### config.mk
export PLATFORM = asap7
export DESIGN_NAME = pwr_seq_ctrl
export DESIGN_NICKNAME = d
export VERILOG_FILES = /design/src/rtl/pwr_seq_ctrl.sv
export SDC_FILE = /design/constraint.sdc
export NUM_CORES = 1
export LEC_CHECK = 0
export BUFFER_PORTS_ARGS = -buffer_cell BUFx2_ASAP7_75t_R
export CAP_MARGIN = 30
export CELL_PAD_IN_SITES_DETAIL_PLACEMENT = 0
export CELL_PAD_IN_SITES_GLOBAL_PLACEMENT = 1
export CORE_MARGIN = 1
export CORE_UTILIZATION = 47
export CORNER = BC
export CTS_CLUSTER_SIZE = 28
export DETAILED_ROUTE_END_ITERATION = 12
export PLACE_DENSITY_LB_ADDON = 0.1
export SLEW_MARGIN = 10
export SYNTH_ARGS = -nofsm -noshare
export SYNTH_HDL_FRONTEND = slang
export SYNTH_SLANG_ARGS = --single-unit
### constraint.sdc
# times in ps, capacitances in fF
create_clock -name sys_clk -period 384 [get_ports sys_clk]
set_input_delay 19.2 -clock sys_clk [delete_from_list [all_inputs] [get_ports sys_clk]]
set_output_delay 19.2 -clock sys_clk [all_outputs]
set_load 1 [all_outputs]
### src/rtl/pwr_seq_ctrl.sv
// Board power sequencer: VCORE -> P1V8 -> P3V3 -> P1V1 bring-up, PG timeout and
// rail-loss fault latching, and reverse-order power-down.
//
// state   | meaning
// OFF     | all rails off, waiting for pwr_req
// WAIT_VC | waiting for VCORE pg
// DLY_VC  | VCORE good, delay before enabling P1V8
// WAIT_18 | P1V8 enabled, waiting for its pg
// DLY_18  | P1V8 good, delay before enabling P3V3
// WAIT_33 | P3V3 enabled, waiting for its pg
// DLY_33  | P3V3 good, delay before enabling P1V1
// WAIT_11 | P1V1 enabled, waiting for its pg
// DLY_11  | P1V1 good, delay before releasing resets
// ON      | all rails up, resets released
// PDN_11  | P1V1 disabled, delay before dropping P3V3
// PDN_33  | P3V3 disabled, delay before dropping P1V8
// PDN_18  | P1V8 disabled, delay before OFF
// FAULT   | latched fault, everything off
module pwr_seq_ctrl #(
   parameter int ON_DLY_MS     = 6,
   parameter int LAST_DLY_MS   = 10,
   parameter int PG_TIMEOUT_MS = 50,
   parameter int OFF_DLY_MS    = 2
) (
   input  logic       sys_clk,
   input  logic       sys_rst,
   input  logic       ms_tick,
   input  logic       pwr_req,
   input  logic       vcore_pg,
   input  logic       p1v8_pg,
   input  logic       p3v3_pg,
   input  logic       p1v1_pg,
   input  logic       fault_clr,
   output logic       p1v8_en,
   output logic       p3v3_en,
   output logic       p1v1_en,
   output logic       rst_release,
   output logic       fault,
   output logic [2:0] fault_code,
   output logic [3:0] state
);

   typedef enum logic [3:0] {
      S_OFF     = 4'd0,
      S_WAIT_VC = 4'd1,
      S_DLY_VC  = 4'd2,
      S_WAIT_18 = 4'd3,
      S_DLY_18  = 4'd4,
      S_WAIT_33 = 4'd5,
      S_DLY_33  = 4'd6,
      S_WAIT_11 = 4'd7,
      S_DLY_11  = 4'd8,
      S_ON      = 4'd9,
      S_PDN_11  = 4'd10,
      S_PDN_33  = 4'd11,
      S_PDN_18  = 4'd12,
      S_FAULT   = 4'd15
   } state_t;

   localparam logic [7:0] ON_N   = 8'(ON_DLY_MS);
   localparam logic [7:0] LAST_N = 8'(LAST_DLY_MS);
   localparam logic [7:0] TO_N   = 8'(PG_TIMEOUT_MS);
   localparam logic [7:0] OFF_N  = 8'(OFF_DLY_MS);

   state_t     cur, nxt;
   logic [3:0] pg_meta, pg_sync;
   logic [7:0] cnt, cnt_inc;
   logic       vc_ok, ok18, ok33, ok11;
   logic       hit_on, hit_last, hit_to, hit_off;
   logic       loss;
   logic [2:0] loss_code;
   logic       n_en18, n_en33, n_en11, n_rst, n_fault;
   logic [2:0] n_code;

   // bit order {p1v1, p3v3, p1v8, vcore}
   always_ff @(posedge sys_clk) begin
      if (sys_rst) begin
         pg_meta <= '0;
         pg_sync <= '0;
      end else begin
         pg_meta <= {p1v1_pg, p3v3_pg, p1v8_pg, vcore_pg};
         pg_sync <= pg_meta;
      end
   end

   assign vc_ok = pg_sync[0];
   assign ok18  = pg_sync[1];
   assign ok33  = pg_sync[2];
   assign ok11  = pg_sync[3];

   assign cnt_inc  = (ms_tick && cnt != 8'hFF) ? cnt + 8'd1 : cnt;
   assign hit_on   = (cnt_inc == ON_N);
   assign hit_last = (cnt_inc == LAST_N);
   assign hit_to   = (cnt_inc == TO_N);
   assign hit_off  = (cnt_inc == OFF_N);

   // Only rails whose pg has already been accepted are monitored.
   always_comb begin
      loss      = 1'b0;
      loss_code = 3'd0;
      if (cur >= S_DLY_VC && cur <= S_ON) begin
         if (!vc_ok) begin
            loss = 1'b1; loss_code = 3'd1;
         end else if (cur >= S_DLY_18 && !ok18) begin
            loss = 1'b1; loss_code = 3'd5;
         end else if (cur >= S_DLY_33 && !ok33) begin
            loss = 1'b1; loss_code = 3'd6;
         end else if (cur >= S_DLY_11 && !ok11) begin
            loss = 1'b1; loss_code = 3'd7;
         end
      end
   end

   always_comb begin
      nxt     = cur;
      n_en18  = p1v8_en;
      n_en33  = p3v3_en;
      n_en11  = p1v1_en;
      n_rst   = rst_release;
      n_fault = fault;
      n_code  = fault_code;
      case (cur)
         S_OFF:    if (pwr_req) nxt = S_WAIT_VC;
         S_FAULT: begin
            if (fault_clr && !pwr_req) begin
               nxt     = S_OFF;
               n_fault = 1'b0;
               n_code  = 3'd0;
            end
         end
         S_PDN_11: if (hit_off) begin nxt = S_PDN_33; n_en33 = 1'b0; end
         S_PDN_33: if (hit_off) begin nxt = S_PDN_18; n_en18 = 1'b0; end
         S_PDN_18: if (hit_off) nxt = S_OFF;
         default: begin
            if (loss) begin
               nxt = S_FAULT; n_code = loss_code;
            end else if (!pwr_req) begin
               n_rst = 1'b0;
               if (p1v1_en)      begin nxt = S_PDN_11; n_en11 = 1'b0; end
               else if (p3v3_en) begin nxt = S_PDN_33; n_en33 = 1'b0; end
               else if (p1v8_en) begin nxt = S_PDN_18; n_en18 = 1'b0; end
               else                    nxt = S_OFF;
            end else begin
               case (cur)
                  S_WAIT_VC: if (vc_ok) nxt = S_DLY_VC;
                             else if (hit_to) begin nxt = S_FAULT; n_code = 3'd1; end
                  S_DLY_VC:  if (hit_on) begin nxt = S_WAIT_18; n_en18 = 1'b1; end
                  S_WAIT_18: if (ok18) nxt = S_DLY_18;
                             else if (hit_to) begin nxt = S_FAULT; n_code = 3'd2; end
                  S_DLY_18:  if (hit_on) begin nxt = S_WAIT_33; n_en33 = 1'b1; end
                  S_WAIT_33: if (ok33) nxt = S_DLY_33;
                             else if (hit_to) begin nxt = S_FAULT; n_code = 3'd3; end
                  S_DLY_33:  if (hit_on) begin nxt = S_WAIT_11; n_en11 = 1'b1; end
                  S_WAIT_11: if (ok11) nxt = S_DLY_11;
                             else if (hit_to) begin nxt = S_FAULT; n_code = 3'd4; end
                  S_DLY_11:  if (hit_last) begin nxt = S_ON; n_rst = 1'b1; end
                  default:   nxt = cur;
               endcase
            end
            if (nxt == S_FAULT) begin
               n_en18  = 1'b0;
               n_en33  = 1'b0;
               n_en11  = 1'b0;
               n_rst   = 1'b0;
               n_fault = 1'b1;
            end
         end
      endcase
   end

   // A tick on the transition edge counts toward the new state.
   always_ff @(posedge sys_clk) begin
      if (sys_rst) begin
         cur         <= S_OFF;
         cnt         <= 8'd0;
         p1v8_en     <= 1'b0;
         p3v3_en     <= 1'b0;
         p1v1_en     <= 1'b0;
         rst_release <= 1'b0;
         fault       <= 1'b0;
         fault_code  <= 3'd0;
      end else begin
         cur         <= nxt;
         cnt         <= (nxt != cur) ? {7'd0, ms_tick} : cnt_inc;
         p1v8_en     <= n_en18;
         p3v3_en     <= n_en33;
         p1v1_en     <= n_en11;
         rst_release <= n_rst;
         fault       <= n_fault;
         fault_code  <= n_code;
      end
   end

   assign state = cur;

endmodule

; Word-level counts from Yosys, hierarchy flattened
; Index checks and enable logic that the tools add are counted.
[word_totals]
regBits = 28
input_bits = 9
elab_cells = 164
[classes]
n_addsub = 1
order_cmp = 5
n_eq_ne = 44
mux = 74
bitwise_logic = 4
n_reduce_logical = 25
[op_table]
columns = op, count
row1 = 4-bit 2-to-1 mux, 20
row2 = 3-bit 2-to-1 mux, 16
row3 = "4-bit inequality test, second input constant", 8
row4 = 4-bit case mux with 8 select lines, 1
row5 = 1-bit 2-to-1 mux, 30
row6 = "4-bit equality test, second input constant", 6
row7 = 4-bit case mux with 5 select lines, 1
row8 = "3-bit by 1-bit inequality test with 1-bit output, second input constant", 6
row9 = "4-bit by 3-bit equality test with 1-bit output, second input constant", 4
row10 = "4-bit by 1-bit inequality test with 1-bit output, second input constant", 4
row11 = "4-bit by 2-bit inequality test with 1-bit output, second input constant", 3
row12 = 3-bit case mux with 4 select lines, 1
row13 = 12-bit AND reduction, 1
row14 = 4-bit OR reduction, 3
row15 = "8-bit by 1-bit adder with 8-bit output, second input constant", 1
row16 = "4-bit by 2-bit equality test with 1-bit output, second input constant", 2
row17 = "8-bit by 2-bit equality test with 1-bit output, second input constant", 1
row18 = "8-bit by 3-bit equality test with 1-bit output, second input constant", 1
row19 = "8-bit by 4-bit equality test with 1-bit output, second input constant", 1
row20 = "8-bit by 6-bit equality test with 1-bit output, second input constant", 1
row21 = "4-bit by 3-bit >= comparator with 1-bit output, second input constant", 2
row22 = 8-bit 2-to-1 mux, 1
row23 = "8-bit inequality test, second input constant", 1
row24 = 4-bit AND reduction, 2
row25 = other kinds (21), 36

; Logic depth before layout (Yosys ltp)
; Gate-level depths: netlist of run 1.
[depth]
depth_word = 13
depth_mapped = 13

; Worst setup path after synthesis of run 1
; Ideal clock, no wire load.
[synth_timing]
kind = reg-to-reg
start = register cnt[1]
end = register cnt[2]
arrival_time_ps = 286.6
t_required_ps = 368.8
setup_slack_ps = 82.1
stages_incl_launch_ff = 12
synth_period_minus_slack_ps = 301.9
path_cell_list = DFFHQNx1 -> OR4x1 -> OR2x6 -> AO21x1 -> AO221x2 -> OR2x2 -> AND4x1 -> AO21x2 -> XNOR2x1 -> OR5x1 -> BUFx6f -> NOR3x1
[synth_between]
elab_chain_cells = 13
elab_cells_between_ends = 27
classes_between = 1 x add/sub / 6 x eq/ne / 18 x mux / 2 x reduce/logical
[synth_lines]
columns = element, line
row1 = "start, declared", 67  ; logic [7:0] cnt, cnt_inc;
row2 = "start signal, assigned", 184  ; cnt <= (nxt != cur) ? {7'd0, ms_tick} : cnt_inc;
row3 = "parallel branches: the longest is 2 deep, another holds 8-bit by 1-bit adder with 8-bit output", -
row4 = 8-bit 2-to-1 mux *, 91  ; assign cnt_inc = (ms_tick && cnt != 8'hFF) ? cnt + 8'd1 : cnt;
row5 = 8-bit by 6-bit equality test with 1-bit output, 94  ; assign hit_to = (cnt_inc == TO_N);
row6 = 4-bit 2-to-1 mux, -
row7 = 4-bit 2-to-1 mux (on tied branches), -
row8 = 4-bit case mux with 8 select lines, 144  ; case (cur)
row9 = 4-bit 2-to-1 mux, 137  ; end else if (!pwr_req) begin
row10 = 4-bit 2-to-1 mux, 135  ; if (loss) begin
row11 = 4-bit 2-to-1 mux, 122  ; case (cur)
row12 = 4-bit case mux with 5 select lines, 122
row13 = 4-bit inequality test, 184
row14 = 2-bit OR reduction (no source line), -
; Mark *: on every way between the ends. The select of a mux whose other input is x is not followed.
; A chain may end at the register's enable or synchronous reset.

; Worst setup path in the final report of run 1
[layout_timing]
start = register cur[3], in the netlist state[3]
end = register cnt[4]
[layout_between]
elab_chain_cells = 12
elab_cells_between_ends = 48
classes_between = 5 x order compare / 13 x eq/ne / 24 x mux / 6 x reduce/logical
[layout_lines]
columns = element, line
row1 = "start, declared", 65  ; state_t cur, nxt;
row2 = "start signal, assigned", 183  ; cur <= nxt;
row3 = 4-bit >= comparator, 108  ; end else if (cur >= S_DLY_11 && !ok11) begin
row4 = 1-bit logical AND, 108
row5 = 1-bit 2-to-1 mux, 108
row6 = 1-bit 2-to-1 mux, 106  ; end else if (cur >= S_DLY_33 && !ok33) begin
row7 = 1-bit 2-to-1 mux, 104  ; end else if (cur >= S_DLY_18 && !ok18) begin
row8 = 1-bit 2-to-1 mux, 102  ; if (!vc_ok) begin
row9 = 1-bit 2-to-1 mux, 101  ; if (cur >= S_DLY_VC && cur <= S_ON) begin
row10 = 4-bit 2-to-1 mux, 135
row11 = 4-bit 2-to-1 mux, 122
row12 = 4-bit case mux with 5 select lines, 122
row13 = 4-bit inequality test *, 184
row14 = 2-bit OR reduction (no source line) *, -
; Mark *: on every way between the ends. The rest lies on a longest branch, timed or not. The select of a mux whose other input is x is not followed.

==> results of run 1 <==
-- cells by family (layout without fill, tap and decap cells) --
family | Yosys count | count (layout) | synth area share [%]
DFF | 28 | 28 | 25.4
and+or+nand+nor | 105 | 105 | 30.9
AOI/OAI and AO/OA | 84 | 84 | 30.8
xor gates and xnor gates | 8 | 8 | 4.12
buffers and inverters | 45 | 69 | 8.87
-- worst paths after layout --
path	from	end	slack, ps	cells after the start
setup / recovery	state[3]	cnt[4]	43	9
hold / removal	ms_tick	cnt[0]	7	3
setup reg to reg	state[3]	cnt[4]	43	9
hold reg to reg	pg_meta[1]	pg_sync[1]	32	1
-- timing repair --
item	CTS	global route
hold buffers	9	0
gates resized for setup	0	0
endpoints found under the hold margin	5	0
-- flip-flops by register name, summed over array words and instances (netlist names) --
name / cells
cnt: 8
fault: 1
fault_code: 3
p1v1_en: 1
p1v8_en: 1
p3v3_en: 1
pg_meta: 4
pg_sync: 4
rst_release: 1
state: 4
-- worst max-delay path, stage by stage (launching register included) --
cell and delay, ps:
DFFHQNx1_ASAP7_75t_R 57, INVx1_ASAP7_75t_R 34, OR5x1_ASAP7_75t_R 37, OA211x2_ASAP7_75t_R 26, OA21x2_ASAP7_75t_R 17, OA211x2_ASAP7_75t_R 26
AO32x1_ASAP7_75t_R 31, XNOR2x1_ASAP7_75t_R 21, OR5x1_ASAP7_75t_R 58, AOI211x1_ASAP7_75t_R 16
-- power groups by stage --
stage	Sequential, µW	Combinational [µW]	Clock, µW
final	150	489	48.7
after global routing	151	508	52.3
after CTS	150	487	50.3
after detailed placement	154	483	0
after global placement	154	486	0
after floorplan	149	444	0
-- per-stage QoR --
step           cell area (µm²)  util (%)  total power, µW  hold WS, ps  std cells
2_1_floorplan             32.2         -              593         14.5        270
3_3_place_gp              34.5      51.8              640         30.0        341
3_5_place_dp              34.5      51.8              637         30.3        341
4_1_cts                   35.4      53.2              687         6.52        354
5_1_grt                   35.4      53.2              711         7.83        354
6_report                  35.4      53.2              688         7.00        354
-- per-layer routing --
layer	wire length [µm]	vias to the layer above	GRT usage, %
M1	-	1005	-
M2	303	1358	20.7
M3	323	146	14.6
M4	54	16	1.72
M5	14	0	1.87
M6	0	0	0
M7	0	-	0
-- placed cells by master, fill, tap and decap left out, types with 2 or more instances in the layout --
cell type	n
BUFx2_ASAP7_75t_R	32
INVx1_ASAP7_75t_R	28
DFFHQNx1_ASAP7_75t_R	28
AO21x1_ASAP7_75t_R	23
NOR2x1_ASAP7_75t_R	22
AND2x2_ASAP7_75t_R	17
OA211x2_ASAP7_75t_R	15
OR3x1_ASAP7_75t_R	14
NAND2x1_ASAP7_75t_R	14
OR4x1_ASAP7_75t_R	13
AOI211x1_ASAP7_75t_R	11
AND3x1_ASAP7_75t_R	10
OA21x2_ASAP7_75t_R	10
AOI21x1_ASAP7_75t_R	9
BUFx3_ASAP7_75t_R	6
OAI21x1_ASAP7_75t_R	5
OR5x1_ASAP7_75t_R	5
AO32x1_ASAP7_75t_R	4
XNOR2x2_ASAP7_75t_R	4
INVx3_ASAP7_75t_R	3
NOR3x1_ASAP7_75t_R	3
AND4x1_ASAP7_75t_R	3
XNOR2x1_ASAP7_75t_R	3
AO21x2_ASAP7_75t_R	2
OR2x2_ASAP7_75t_R	2
-- layout make-up --
type / count / area share (%)
Clock buffer: 3 / 0.618
Clock inverter: 1 / 0.206
Inverter: 30 / 3.87
Multi-Input combinational cell: 197 / 59.8
Sequential cell: 28 / 23.1
Tap cell: 60 / 4.94
Timing Repair Buffer: 35 / 7.45
==> results.md, run 1 <==
- Result of the run: complete, no violations
- Layout Area Growth over Synthesis: 9.91%
- Fraction of final layout cells with drive strength greater than 1: 32.7%
- Max H-tree Level: 1
- Pin count of the biggest net entering global routing: 19
- DRC errors left: 0
- Place WS: 53.1 ps
- Total number of placement rows: 30
- Core Region: 66.5 µm²
- Top flip-flop cell by instance count after synthesis: DFFHQNx1_ASAP7_75t_R
- Clock tree buffer depth: 2
- Nets@finish: 304
- Max-capacitance violation count: 0
- Highest attainable clock frequency: 2930 MHz
- Combinational share of power: 71.1%
- Cell type with the largest total area after synthesis: DFFHQNx1_ASAP7_75t_R
- Maximum clock skew at final layout: 4.87 ps
- Maximum fanout count along the critical path: 9
- Sequential area share after synthesis: 25.4%
- Sequential power share: 21.8%
- Global routing usage summed across all routing layers: 8.01%
- Peak ir drop on the vdd network: 4.31 mV
- Chip width: 10.3 µm
- Largest cells by area after synthesis: DFFHQNx1_ASAP7_75t_R 25%, AO21x1_ASAP7_75t_R 6.2%, AOI211x1_ASAP7_75t_R 6.0%
- Net Sw Power: 310 µW
- Sum of routed wire length over all layers: 697 µm
- Static leakage: 0.0208 µW
- Number of endpoints with negative hold slack in the final report: 0
- Vias after detailed routing: 2,525
- Sw Ratio: 45.1%
- Measured slew at the worst slew-check pin: 64.9 ps
- Antenna Cells: 0
- CTS root buf: BUFx2_ASAP7_75t_R
- Mean instance size in the synthesized netlist: 0.119 µm²
- Proportion of power drawn by the clock network: 7.1%
- Area taken by flip-flops and latches: 8.16 µm²
- Part of the cycle the worst path needs: 88.8%
- DR iter-0 viols: 72
- Tmin final: 341 ps
- Yosys warning count: 1
- Initial standard-cell utilization of the core: 48.4%
- IO Count: 21
- Relative slew slack: 79.7%
- First-pass detailed-route iteration total: 4
- Ranking of synthesized cells by instance count: 28 x DFFHQNx1_ASAP7_75t_R, 28 x INVx1_ASAP7_75t_R, 23 x AO21x1_ASAP7_75t_R, 22 x NOR2x1_ASAP7_75t_R, 17 x AND2x2_ASAP7_75t_R
- FFs w/ async S/R, synth: 0%
- Total negative slack: 0 ps
- # port buffers: 20
- Seq cells post-synth: 28
- First-pass GRT wire length: 1100 µm
- Final worst setup slack: 43.1 ps
- Detailed-placement wirelength estimate: 535 µm
- Leftover overflow at the end of global routing: 0
- Synthesized netlist cell count: 270
- Number of slew-limit violations in the final report: 0
- Setup repair bufs after CTS: 0
- Inserted Clock Buffers: 3
- Number of global-route vias before repair: 2,257
- Final ANT Viol Nets: 0
- Clock-pin slew reported for the worst setup and hold paths after clock tree synthesis: 39 ps
- Sinks on the clock net: 28
- Net Count, Synth: 279
- Die extent in y: 10.3 µm
- Kind of critical path: flop to flop
- Area of the die: 106 µm²
- Clock tree from TritonCTS: done
- Number of inserted filler cells in the final layout: 395
- Critical path required time: 411 ps
- Hold Crit Class: input port to flop
- Clock latency reported for the late side of the worst-skew pair: 41 ps
- PD cells: 19,400 nW/µm²
- Unique cell type count in the Yosys netlist: 35
- Area fraction of the dominant cell type after synthesis: 25.4%
- Via density per instance: 7.13
- Post-synthesis instance area: 32.2 µm²
- P_int: 378 µW
- Number of setup violations in the final report: 0
- CP endpoint kind: flop
- Routability congestion estimate: 0.593
- Sort of element at the start of the critical path: flop
- Multi-input gate area: 21.2 µm²
- Setup repair after global routing missed its margin: false
- Worst endpoint data arrival time: 368 ps
- Detailed-route wire length per cell: 1.97 µm
Note: power is estimated with default switching activity, not from simulation.
==> inputs of run 2 (changes only) <==
- GPL_TIMING_DRIVEN: not set -> 0
==> results.md, run 2 (same netlist as run 1, synthesis figures left out) <==
- First-pass detailed-route iteration total: 3 (was 4)
- Clock-pin slew reported for the worst setup and hold paths after clock tree synthesis: 37 ps (was 39 ps)
- Peak ir drop on the vdd network: 4.45 mV (was 4.31 mV)
- Antenna Cells: 0 (unchanged)
- Sort of element at the start of the critical path: flop (unchanged)
- Detailed-placement wirelength estimate: 532 µm (was 535 µm)
- Hold Crit Class: input port to flop (unchanged)
- CP max-delay cell: DFFHQNx1_ASAP7_75t_R (was OR5x1_ASAP7_75t_R)
- Post-cts repair resize count: 0 (unchanged)
- Number of setup violations in the final report: 0 (unchanged)
- Tmin final: 327 ps (was 341 ps)
- Fraction of final layout cells with drive strength greater than 1: 34.9% (was 32.7%)
- Measured slew at the worst slew-check pin: 62.6 ps (was 64.9 ps)
- Critical path, cell by cell: BUFx6f, OR4x1, NOR2x1, OR4x1, AO221x2, NAND2x1, AND3x1, OAI21x1, XNOR2x1, OR5x1, BUFx6f, AOI211x1 (was INVx1, OR5x1, OA211x2, OA21x2, OA211x2, AO32x1, XNOR2x1, OR5x1, AOI211x1)
- Via density per instance: 7.12 (was 7.13)
- Global routing usage summed across all routing layers: 7.95% (was 8.01%)
- Static leakage: 0.0221 µW (was 0.0208 µW)
- Setup repair after global routing missed its margin: false (unchanged)
- Number of global-route vias before repair: 2,344 (was 2,257)
- Most frequent standard cell in the layout excluding fill and tap cells: BUFx2_ASAP7_75t_R (unchanged)
- Nets@finish: 314 (was 304)
- Most flops, register: cnt (unchanged)
- DRC errors left: 0 (unchanged)
- Area of the die: 106 µm² (unchanged)
- Critical path required time: 416 ps (was 411 ps)
- Final ANT Viol Nets: 0 (unchanged)
- Placed Cells: 350 (was 341)
- Total number of placement rows: 30 (unchanged)
- Layout Area Growth over Synthesis: 13.1% (was 9.91%)
- Initial standard-cell utilization of the core: 48.4% (unchanged)
- Sum of routed wire length over all layers: 683 µm (was 697 µm)
- Result of the run: complete, no violations (unchanged)
- Pin count of the biggest net entering global routing: 17 (was 19)
- DR iter-0 viols: 51 (was 72)
- Overall power: 704 µW (was 688 µW)
- IO Count: 21 (unchanged)
- Core Region: 66.5 µm² (unchanged)
- Final standard cell count with taps included and fillers excluded: 364 (was 354)
- Count of buffer and inverter cells on the critical path: 2 (was 1)
- Clock tree buffer depth: 2 (unchanged)
- Routability congestion estimate: 0.583 (was 0.593)
- Relative slew slack: 80.4% (was 79.7%)
- Maximum fanout count along the critical path: 9 (unchanged)
- Setup slack, reg-to-reg: 57 ps (was 43 ps)
- Chip width: 10.3 µm (unchanged)
- # port buffers: 20 (unchanged)
- Number of slew-limit violations in the final report: 0 (unchanged)
- First-pass GRT wire length: 1110 µm (was 1100 µm)
- Max-capacitance violation count: 0 (unchanged)
- Kind of critical path: flop to flop (unchanged)
- Sinks on the clock net: 28 (unchanged)
- Highest attainable clock frequency: 3050 MHz (was 2930 MHz)
- Maximum clock skew at final layout: 4.68 ps (was 4.87 ps)
- Total negative slack: 0 ps (unchanged)
- CTS root buf: BUFx2_ASAP7_75t_R (unchanged)
- Inserted Clock Buffers: 3 (unchanged)
- CP endpoint kind: flop (unchanged)
- Clock latency reported for the late side of the worst-skew pair: 40 ps (was 41 ps)
- Max FFs per register: 8 (unchanged)
- Max H-tree Level: 1 (unchanged)
- Leftover overflow at the end of global routing: 0 (unchanged)
- Clock tree from TritonCTS: done (unchanged)
- Vias after detailed routing: 2,590 (was 2,525)
- CTS hold repair buffers: 9 (unchanged)
- Largest stage delay on the critical path: 44 ps (was 58 ps)
- Worst hold slack across all endpoints: 7.25 ps (was 7.00 ps)
- PD cells: 19,300 nW/µm² (was 19,400 nW/µm²)
- Worst path top cell family by delay: simple AND/OR/NAND/NOR gates (was compound AO/OA/AOI/OAI gates)
- Number of endpoints with negative hold slack in the final report: 0 (unchanged)
- Part of the cycle the worst path needs: 85.3% (was 88.8%)
- Setup repair bufs after CTS: 0 (unchanged)
- Worst endpoint data arrival time: 359 ps (was 368 ps)
- Detailed-route wire length per cell: 1.88 µm (was 1.97 µm)
- Final design utilization: 54.8% (was 53.2%)
- Die extent in y: 10.3 µm (unchanged)
- Most frequent cells in the layout: 39 x BUFx2_ASAP7_75t_R, 28 x INVx1_ASAP7_75t_R, 28 x DFFHQNx1_ASAP7_75t_R (was 32 x BUFx2_ASAP7_75t_R, 28 x INVx1_ASAP7_75t_R, 28 x DFFHQNx1_ASAP7_75t_R)
[run 2: layout make-up]
cell class | instances | area [µm²]
clock buffers | 3 | 0.219
clock inverters | 1 | 0.0729
flip-flops and latches | 28 | 8.16
inverters | 30 | 1.37
multi-input cells | 197 | 21.2
fillers | 401 | 30.0
plain buffers | 15 | 1.49
well taps | 60 | 1.75
repair buffers | 30 | 2.19
[run 2: worst paths after layout]
| path | start | end | depth (start not counted) |
|---|---|---|---|
| worst max-delay path | cnt[3] | cnt[4] | 12 |
| worst min-delay path | ms_tick | cnt[0] | 3 |
| worst max register to register | cnt[3] | cnt[4] | 12 |
| worst min register to register | pg_meta[1] | pg_sync[1] | 1 |
[run 2: routing by layer]
layer  wire length [µm]  track usage, %
M7                    0               0
M2                  305            20.6
M5                    9            1.48
M3                  321            15.0
M4                   47            1.42
M6                    0               0
[run 2: worst reg2reg max path: stages, from the launching register on]
cell and delay, ps:
DFFHQNx1_ASAP7_75t_R 44, BUFx6f_ASAP7_75t_R 17, OR4x1_ASAP7_75t_R 19, NOR2x1_ASAP7_75t_R 17, OR4x1_ASAP7_75t_R 41, AO221x2_ASAP7_75t_R 38
NAND2x1_ASAP7_75t_R 17, AND3x1_ASAP7_75t_R 22, OAI21x1_ASAP7_75t_R 15, XNOR2x1_ASAP7_75t_R 23, OR5x1_ASAP7_75t_R 36, BUFx6f_ASAP7_75t_R 17
AOI211x1_ASAP7_75t_R 14
[run 2: report_power, final]
part	internal [µW]	switching, µW	total (µW)	leakage, µW
combinational	243	267	510	0.0174
clock	12.4	35.7	48.1	0.000179
sequential	136	10.5	146	0.00455
[run 2: through the flow]
step | setup WS [ps] | area, µm²
after floorplan | 82.1 | 32.2
after global placement | 63.2 | 35.4
after detailed placement | 64.2 | 35.4
after CTS | 60.3 | 36.4
after global routing | 47.9 | 36.4
final | 56.6 | 36.4
